## config.mk

```make
export PLATFORM = asap7
export DESIGN_NAME = cipher_iter_param
export DESIGN_NICKNAME = d
export VERILOG_FILES = /design/src/rtl/cipher_iter_param_pkg.sv /design/src/rtl/cipher_iter_param_round.sv /design/src/rtl/cipher_iter_param.sv
export SDC_FILE = /design/constraint.sdc
export NUM_CORES = 1
export LEC_CHECK = 0
export BUFFER_PORTS_ARGS = -buffer_cell BUFx3_ASAP7_75t_R
export CAP_MARGIN = 40
export CORE_MARGIN = 2
export CORE_UTILIZATION = 50
export CORNER = TC
export CTS_CLUSTER_SIZE = 10
export DETAILED_ROUTE_END_ITERATION = 7
export MAX_ROUTING_LAYER = M5
export PLACE_DENSITY = 0.82
export SLEW_MARGIN = 0
export SYNTH_ARGS = -nofsm -noshare
export SYNTH_HDL_FRONTEND = slang
export SYNTH_SLANG_ARGS = --single-unit
```

## constraint.sdc

```tcl
# times in ps, capacitances in fF
create_clock -name clk -period 754 [get_ports clk]
set_input_delay 150.8 -clock clk [delete_from_list [all_inputs] [get_ports clk]]
set_output_delay 150.8 -clock clk [all_outputs]
set_load 2 [all_outputs]
```

## src/rtl/cipher_iter_param_pkg.sv

```systemverilog
// Shared constants, state encoding and PRESENT-80 layer functions for cipher_iter_param.
// Inverse layers are only referenced when CIPHER_ITER_DEC_EN is defined.
package cipher_iter_param_pkg;

    localparam int N_K = 80;
    localparam int N_B = 64;
    localparam int N_R = 31;

    typedef enum logic [1:0] {IDLE, KEXP, RUN, DONE} state_t;

    // Nibble tables, entry x sits at bits [4x+3:4x]
    localparam logic [63:0] SBOX_T     = 64'h2174_8FE3_DA09_B65C;
    localparam logic [63:0] INV_SBOX_T = 64'hA970_364B_D21C_8FE5;

    function automatic logic [3:0] sbox(input logic [3:0] x);
        return SBOX_T[{x, 2'b00} +: 4];
    endfunction

    function automatic logic [3:0] inv_sbox(input logic [3:0] x);
        return INV_SBOX_T[{x, 2'b00} +: 4];
    endfunction

    function automatic logic [N_B-1:0] s_layer(input logic [N_B-1:0] x);
        logic [N_B-1:0] y;
        for (int i = 0; i < N_B / 4; i++) y[4*i +: 4] = sbox(x[4*i +: 4]);
        return y;
    endfunction

    function automatic logic [N_B-1:0] inv_s_layer(input logic [N_B-1:0] x);
        logic [N_B-1:0] y;
        for (int i = 0; i < N_B / 4; i++) y[4*i +: 4] = inv_sbox(x[4*i +: 4]);
        return y;
    endfunction

    // Bit i moves to 16*i mod 63; bit 63 stays put
    function automatic logic [N_B-1:0] p_layer(input logic [N_B-1:0] x);
        logic [N_B-1:0] y;
        for (int i = 0; i < N_B - 1; i++) y[(16 * i) % 63] = x[i];
        y[N_B-1] = x[N_B-1];
        return y;
    endfunction

    function automatic logic [N_B-1:0] inv_p_layer(input logic [N_B-1:0] x);
        logic [N_B-1:0] y;
        for (int i = 0; i < N_B - 1; i++) y[i] = x[(16 * i) % 63];
        y[N_B-1] = x[N_B-1];
        return y;
    endfunction

    function automatic logic [N_K-1:0] key_update(input logic [N_K-1:0] kin, input logic [4:0] rc);
        logic [N_K-1:0] t;
        t = {kin[18:0], kin[79:19]};
        t[79:76] = sbox(t[79:76]);
        t[19:15] = t[19:15] ^ rc;
        return t;
    endfunction

    function automatic logic [N_K-1:0] key_update_inv(input logic [N_K-1:0] kin, input logic [4:0] rc);
        logic [N_K-1:0] t;
        t = kin;
        t[19:15] = t[19:15] ^ rc;
        t[79:76] = inv_sbox(t[79:76]);
        return {t[60:0], t[79:61]};
    endfunction

endpackage

```

## src/rtl/cipher_iter_param_round.sv

```systemverilog
// One combinational PRESENT-80 round with key update; passes through when en=0.
// The decrypt branch exists only when CIPHER_ITER_DEC_EN is defined.
module cipher_round
    import cipher_iter_param_pkg::*;
(
    input  logic           dec,
    input  logic           en,
    input  logic [4:0]     idx,
    input  logic [N_B-1:0] st_in,
    input  logic [N_K-1:0] key_in,
    output logic [N_B-1:0] st_out,
    output logic [N_K-1:0] key_out
);

    always_comb begin
        st_out  = st_in;
        key_out = key_in;
        if (en) begin
`ifdef CIPHER_ITER_DEC_EN
            if (dec) begin
                // Walk the key back to K_idx, then strip it after the inverse layers
                key_out = key_update_inv(key_in, idx);
                st_out  = inv_s_layer(inv_p_layer(st_in)) ^ key_out[N_K-1:16];
            end else
`endif
            begin
                st_out  = p_layer(s_layer(st_in ^ key_in[N_K-1:16]));
                key_out = key_update(key_in, idx);
            end
        end
    end

`ifndef CIPHER_ITER_DEC_EN
    logic unused_dec;
    assign unused_dec = dec;
`endif

endmodule

```

## src/rtl/cipher_iter_param.sv

```systemverilog
// Iterative PRESENT-80 engine, UNROLL rounds per clock, 4-phase req/ack handshake.
// Define CIPHER_ITER_DEC_EN to enable decryption (KEXP state + inverse datapath).
module cipher_iter_param
    import cipher_iter_param_pkg::*;
#(
    parameter int UNROLL = 1
) (
    input  logic           clk,
    input  logic           rst,
    input  logic           req,
    output logic           ack,
    input  logic           dec,
    input  logic [N_K-1:0] k,
    input  logic [N_B-1:0] m,
    output logic [N_B-1:0] c
);

    state_t                   state, state_nx;
    logic [4:0]               ctr;
    logic [N_B-1:0]           st;
    logic [N_K-1:0]           key;
    logic                     run_dec;
    logic                     last;
    logic [UNROLL:0][N_B-1:0] st_ch;
    logic [UNROLL:0][N_K-1:0] key_ch;

`ifdef CIPHER_ITER_DEC_EN
    logic dec_r;
    assign run_dec = dec_r && (state == RUN);
`else
    logic unused_dec;
    assign unused_dec = dec;
    assign run_dec    = 1'b0;
`endif

    // Decryption opens with the K32 whitening before the first inverse round
    assign st_ch[0]  = (run_dec && ctr == 5'(N_R)) ? (st ^ key[N_K-1:16]) : st;
    assign key_ch[0] = key;

    for (genvar j = 0; j < UNROLL; j++) begin : g_round
        int ri;
        assign ri = run_dec ? (int'(ctr) - j) : (int'(ctr) + j);
        cipher_round u_round (
            .dec     (run_dec),
            .en      (ri >= 1 && ri <= N_R),
            .idx     (5'(ri)),
            .st_in   (st_ch[j]),
            .key_in  (key_ch[j]),
            .st_out  (st_ch[j+1]),
            .key_out (key_ch[j+1])
        );
    end

    always_comb begin
        if (run_dec) last = (int'(ctr) - UNROLL) < 1;
        else         last = (int'(ctr) + UNROLL) > N_R;
    end

    always_comb begin
        state_nx = state;
        case (state)
            IDLE: begin
                if (req) begin
                    state_nx = RUN;
`ifdef CIPHER_ITER_DEC_EN
                    if (dec) state_nx = KEXP;
`endif
                end
            end
            KEXP:    if (last) state_nx = RUN;
            RUN:     if (last) state_nx = DONE;
            DONE:    if (!req) state_nx = IDLE;
            default: state_nx = IDLE;
        endcase
    end

    always_ff @(posedge clk or posedge rst) begin
        if (rst) begin
            state <= IDLE;
            ack   <= 1'b0;
            c     <= '0;
            ctr   <= '0;
            st    <= '0;
            key   <= '0;
`ifdef CIPHER_ITER_DEC_EN
            dec_r <= 1'b0;
`endif
        end else begin
            state <= state_nx;
            case (state)
                IDLE: begin
                    if (req) begin
                        st    <= m;
                        key   <= k;
                        ctr   <= 5'd1;
`ifdef CIPHER_ITER_DEC_EN
                        dec_r <= dec;
`endif
                    end
                end
                KEXP: begin
                    key <= key_ch[UNROLL];
                    ctr <= last ? 5'(N_R) : ctr + 5'(UNROLL);
                end
                RUN: begin
                    st  <= st_ch[UNROLL];
                    key <= key_ch[UNROLL];
                    ctr <= run_dec ? ctr - 5'(UNROLL) : ctr + 5'(UNROLL);
                    if (last) begin
                        ack <= 1'b1;
                        c   <= run_dec ? st_ch[UNROLL] : (st_ch[UNROLL] ^ key_ch[UNROLL][N_K-1:16]);
                    end
                end
                DONE: if (!req) ack <= 1'b0;
                default: ;
            endcase
        end
    end

endmodule
```

==> summary.txt, run 1 <==
STA
  – Max-slew headroom: 18.9%
  – FMAX: 2010 MHz
  – Worst Tran Pin Value: 260 ps
  – Endpoints failing hold: 0
  – RSZ-0062 raised after global routing: false
  – Setup TNS: 0 ps
  – Final setup violation count: 0
  – Tcrit/Tclk final: 65.8%
  – Pins Over Slew Limit: 0
  – Min Tclk post-route: roughly 500 ps
  – Setup Skew: between 10 and 15 ps
  – Hold slack: 68.1 ps
  – Worst Slack Setup Final: between 200 and 300 ps

Setup path
  – Most frequent cell on the critical path: BUFx3
  – Worst EP arrival: about 580 ps
  – Reg-to-reg critical path endpoint: key[37]$_DFFE_PP0P_
  – Worst Path Required: 837 ps
  – Reg2Reg Setup Slack: 258 ps
  – Crit-path cells: BUFx3 -> AND2x2 -> BUFx3 -> NOR2x1 -> BUFx3 -> AO32x1 -> AO22x2
  – Worst r2r src: state[1]$_DFFE_PP0P_
  – CP max stage delay: 108 ps
  – Element type at the critical path start: register
  – CP bufs+invs: 3
  – CP delay by family, top: buffers and inverters
  – Slowest CP cell: NOR2x1
  – CP max FO: 42
  – Setup crit end kind: register
  – Reg2reg path depth: 7
  – Crit Path Category: register to register

Cells and area
  – Fill count: 2,273
  – Finished Core Util: roughly 59%
  – P&R area growth vs syn: 14.8%
  – Register area: 81.9 µm²
  – Share of cells above drive strength 1: 37.2%
  – Multi-input gate area: 129 µm²
  – # diodes: 0
  – Most frequent cells in the layout: BUFx3, DFFASRHQNx1, TIEHIx1
  – Most common cell after layout, fill and taps aside: BUFx3
  – NumNets Final: 2,170

Clock tree
  – Longest Clk Path Bufs: 3
  – Inserted Clock Buffers: 25
  – Postcts setup bufs: 0
  – CTS sink count: 216
  – CTS tree: built
  – Post_cts resized: 0
  – Clk root buf: BUFx8
  – Clock-pin slew on the worst setup and hold paths: roughly 12 ps
  – Post-CTS Hold Buffers: 0
  – H-tree Lvls: 1
  – Worst skew pair latency: 99 ps

Detailed routing
  – Drt first-iter violations: 782
  – Drt drc: 0
  – Via Count: 18,800
  – DRT antenna net count: 0
  – Wire length per cell: 3.25 µm
  – Vias per std cell: 8.62
  – Drt first pass iters: 4
  – Final wirelength: 7090 µm

Yosys
  – Synth warn: 1
  – Synth Flop Type: DFFASRHQNx1
  – Post-synthesis cell type count: 41
  – Yosys reg bits: 216
  – XOR/XNOR share of the synthesized area: 13.8%
  – Adder-Cell Fraction of Synth Area: 0%
  – Synth Instances: 1,663
  – Post-Syn Area: 230 µm²
  – Combinational family with the most area after synthesis: compound AO/OA/AOI/OAI gates
  – Synthesized area per cell: 0.138 µm²
  – Complex-gate fraction of the synthesized area: around 28%
  – Simple-gate share of the synthesized area: around 15%
  – Async set or reset register ratio after synthesis: between 90% and 100%
  – Sequential area share after synthesis: 35.7%

Global route
  – Grt ovf: 0
  – Largest net degree at the start of global routing: 90
  – Vias in the first global route: 15,900
  – GRT Overall Usage: 16.4%
  – First-pass GRT wire length: 10,100 µm

Place
  – Port Buf Inserts: 211
  – HPWL after DPL: 5340 µm
  – GP Congestion: 0.738
  – Pre-CTS setup slack: 255 ps

Floorplanning
  – DIE HEIGHT: ~25 µm
  – # rows: 78
  – Core Region: about 450 µm²
  – Die Width: 25.4 µm
  – I/O pins: 213
  – Initial Utilization: 51.1%
  – Die Area: 646 µm²

Min path
  – Hold path depth: 1
  – Worst hold path class: register to register
  – Hold endpoint: key[78]$_DFFE_PP0P_
  – Hold path start: key[78]$_DFFE_PP0P_

Job
  – Max-Cap Viols: 0

Run status
  – Status: completed
[metal layers]
| metal | up-vias | track usage, % | wire [µm] |
|---|---|---|---|
| M1 | 6347 | - | - |
| M2 | 10200 | 28.9 | 2140 |
| M3 | 2017 | 24.8 | 3310 |
| M4 | 221 | 4.81 | 1330 |
| M5 | 0 | 3.22 | 306 |
| M6 | 0 | - | 0 |
| M7 | - | - | 0 |
[Yosys cell counts (2+ instances only)]
cell / n / area (µm²)
AND2x2: 98 / 8.57
AND3x1: 17 / 1.49
AND4x1: 2 / 0.204
AO21x1: 146 / 12.8
AO221x1: 23 / 3.35
AO222x2: 4 / 0.700
AO22x1: 30 / 3.94
AO22x2: 35 / 5.10
AO32x1: 94 / 11.0
AOI211x1: 9 / 1.57
AOI21x1: 43 / 5.02
AOI22x1: 3 / 0.437
BUFx2: 92 / 6.71
BUFx3: 21 / 1.84
BUFx4f: 2 / 0.233
BUFx6f: 4 / 0.583
DFFASRHQNx1: 216 / 81.9
INVx1: 211 / 9.23
NAND2x1: 76 / 6.65
NOR2x1: 43 / 3.76
OA211x2: 59 / 6.88
OA21x2: 66 / 6.74
OA222x2: 13 / 2.27
OA22x2: 6 / 0.875
OA31x2: 5 / 1.09
OAI21x1: 12 / 1.40
OR2x2: 11 / 0.962
OR3x1: 71 / 6.21
OR4x1: 17 / 1.74
OR5x1: 29 / 3.38
XNOR2x1: 10 / 1.75
XNOR2x2: 119 / 19.1
XOR2x2: 68 / 10.9
[worst max path at each step]
stage | start | endpoint | slack (ps) | depth (start not counted)
2_1_floorplan | rst | ack$_DFFE_PP0P_ | 10 | 1
3_3_place_gp | req | key[7]$_DFFE_PP0P_ | 256 | 8
3_5_place_dp | req | key[5]$_DFFE_PP0P_ | 255 | 8
4_1_cts | state[1]$_DFFE_PP0P_ | key[36]$_DFFE_PP0P_ | 273 | 7
5_1_grt | state[1]$_DFFE_PP0P_ | key[43]$_DFFE_PP0P_ | 251 | 7
6_report | state[1]$_DFFE_PP0P_ | key[37]$_DFFE_PP0P_ | 258 | 7
[sequential cells by signal, indices dropped and copies added, names as in the netlist]
register,count
key,80
ack,1
ctr,5
state,2
st,64
c,64
[kinds of logic after synthesis]
kind of cell | after synthesis
AO/OA/AOI/OAI | 550
flip-flops | 216
buffers and inverters | 330
other | 1
XOR/XNOR | 197
AND/OR/NAND/NOR | 369
[worst reg2reg max path: cells and delay by family, from the launching register on]
kind	cells	stage delay, ps
DFF	1	58
and+or+nand+nor	2	175
AOI/OAI and AO/OA	2	77
buffers and inverters	3	174
[area by class of cell]
cell class	instances	share of cell area [%]
inverters	211	3.52
clock buffers	25	2.88
clock inverters	2	0.0830
well taps	156	1.73
flip-flops and latches	216	31.1
multi-input cells	1116	49.0
tie cells	216	3.58
repair buffers	236	8.19
[through the flow]
stage	cells	cell area (µm²)
4_1_cts	2178	264
5_1_grt	2178	264
6_report	2178	264
3_5_place_dp	2151	256
2_1_floorplan	1878	239
3_3_place_gp	2147	255
Power of run 1 is left out: the tool's default activity adds up to more than one toggle a clock period on the data nets, which glitch-free logic cannot reach.
==> inputs of run 2 (changes only) <==
Settings changed: PLACE_DENSITY 0.82 to 0.8.
Clock period 754 ps to 510 ps, I/O delays scaled along.
==> run 2 against run 1 <==
  * Global-route usage barely moved
  * Sequential cell count is the same
  * Hold slack lost 58 ps
  * Register-to-register slack worse by 180 ps
  * Cell count rose by 0.64%
  * Maximum frequency rose by 16%
  * Final area is 0.25% higher
  * Die area did not move
  * Clock-buffer cell count is the same
==> summary.txt, run 2 (same netlist as run 1, synthesis figures left out) <==
Cells and area
  – Post-route insts no fill: roughly 2,200
  – Biggest regs: key (80), c (64), st (64)
  – Biggest register: key
  – P&R area growth vs syn: 15.1%
  – NumNets Final: 2,185
  – Finished Core Util: 58.8%
  – Most common cell after layout, fill and taps aside: BUFx3
  – Max reg flops: 80
  – # diodes: 0
  – Most frequent cells in the layout: BUFx3, DFFASRHQNx1, TIEHIx1
  – Share of cells above drive strength 1: around 38%

Setup path
  – Reg2reg path depth: 6
  – Reg-to-reg critical path endpoint: key[58]$_DFFE_PP0P_
  – Worst EP arrival: between 500 and 600 ps
  – Reg2Reg Setup Slack: 81 ps
  – CP max stage delay: around 110 ps
  – Element type at the critical path start: register
  – Slowest CP cell: DFFASRHQNx1
  – Crit Path Category: register to register
  – Setup crit end kind: register
  – CP max FO: 32
  – Worst r2r src: state[0]$_DFFE_PP0P_
  – Crit-path cells: AND2x2 -> NAND2x1 -> OAI21x1 -> AO21x2 -> BUFx6f -> AO22x2
  – Worst Path Required: 590 ps

STA
  – Endpoints failing hold: 0
  – Max-slew headroom: 13.7%
  – Worst Tran Pin Value: 276 ps
  – Pins Over Slew Limit: 0
  – RSZ-0062 raised after global routing: false
  – Setup TNS: 0 ps
  – Min Tclk post-route: 429 ps
  – Worst Slack Setup Final: 81.1 ps
  – Tcrit/Tclk final: 84.1%
  – FMAX: 2330 MHz
  – Final setup violation count: 0
  – Setup Skew: approximately 9.4 ps

Global route
  – First-pass GRT wire length: 10,100 µm
  – Global Route M2 Usage: 28.0%
  – Vias in the first global route: 16,300
  – GRT Overall Usage: 16.4%
  – Largest net degree at the start of global routing: 95
  – GRT busiest layer: M2
  – Global routing M3 resource utilization: 24.3%
  – Grt ovf: 0
  – M4 global-route usage: 5.59%

Clock tree
  – CTS sink count: between 200 and 250
  – Clk root buf: BUFx8
  – Clock-pin slew on the worst setup and hold paths: ~12 ps
  – H-tree Lvls: 1
  – CTS tree: built
  – Post-CTS Hold Buffers: 0
  – Postcts setup bufs: 0
  – Longest Clk Path Bufs: 3
  – Inserted Clock Buffers: 25
  – Worst skew pair latency: 95 ps
  – Post_cts resized: 0

Place
  – Post-Place Cells: 2,166
  – Port Buf Inserts: 211
  – GP Congestion: 0.731
  – HPWL after DPL: ~5400 µm
  – Pre-CTS setup slack: a little under 100 ps

Floorplanning
  – DIE HEIGHT: 25.4 µm
  – # rows: 78
  – Core Region: 449 µm²
  – Initial Utilization: 51.1%
  – Die Width: 25.4 µm
  – Die Area: roughly 650 µm²
  – I/O pins: 213

Detailed routing
  – Drt first-iter violations: between 600 and 700
  – Wire length per cell: 3.22 µm
  – Final wirelength: 7060 µm
  – DRT antenna net count: 0
  – Vias per std cell: 8.55
  – Via Count: 18,700
  – Drt drc: 0
  – Drt first pass iters: 4

Job
  – Max-Cap Viols: 0

Run status
  – Status: completed

Min path
  – Worst hold path class: primary input to async pin
[run 2: metrics by stage]
| step | hold WS (ps) | cell area, µm² |
|---|---|---|
| after global routing | 9.03 | 264 |
| after floorplan | 62.6 | 239 |
| final | 10.4 | 264 |
| after detailed placement | 69.2 | 257 |
| after CTS | 24.3 | 264 |
| after global placement | 68.5 | 257 |
[run 2: worst max-delay path: cells and delay by family (launching register included)]
family	cells	cell delay, ps
buffers and inverters	1	42
DFF	1	114
and+or+nand+nor	2	125
AOI/OAI and AO/OA	3	114
[run 2: how the worst max path moves through the flow]
stage / slack [ps] / cells after the start / startpoint / to
after floorplan: 120 / 1 / rst / ack$_DFFE_PP0P_
after global placement: 101 / 6 / state[0]$_DFFE_PP0P_ / key[15]$_DFFE_PP0P_
after detailed placement: 97 / 6 / state[0]$_DFFE_PP0P_ / key[15]$_DFFE_PP0P_
after CTS: 98 / 6 / state[0]$_DFFE_PP0P_ / key[58]$_DFFE_PP0P_
after global routing: 77 / 6 / state[0]$_DFFE_PP0P_ / key[75]$_DFFE_PP0P_
final: 81 / 6 / state[0]$_DFFE_PP0P_ / key[58]$_DFFE_PP0P_
[run 2: area by class of cell]
cell class / instances / area, µm²
Fill cell: 2303 / 185
Multi-Input combinational cell: 1116 / 129
Sequential cell: 216 / 81.9
Timing Repair Buffer: 251 / 22.4
Tie cell: 216 / 9.45
Inverter: 211 / 9.30
Clock buffer: 25 / 7.58
Tap cell: 156 / 4.55
Clock inverter: 1 / 0.0729
[run 2: metal layers]
metal / up-vias / part of all wire (%) / wire, µm
M7: - / 0 / 0
M6: 0 / 0 / 0
M5: 0 / 5.8 / 408
M3: 1991 / 45 / 3210
M2: 10100 / 29 / 2050
M4: 262 / 20 / 1390
M1: 6378 / - / -
Power of run 2 is left out for the same reason.
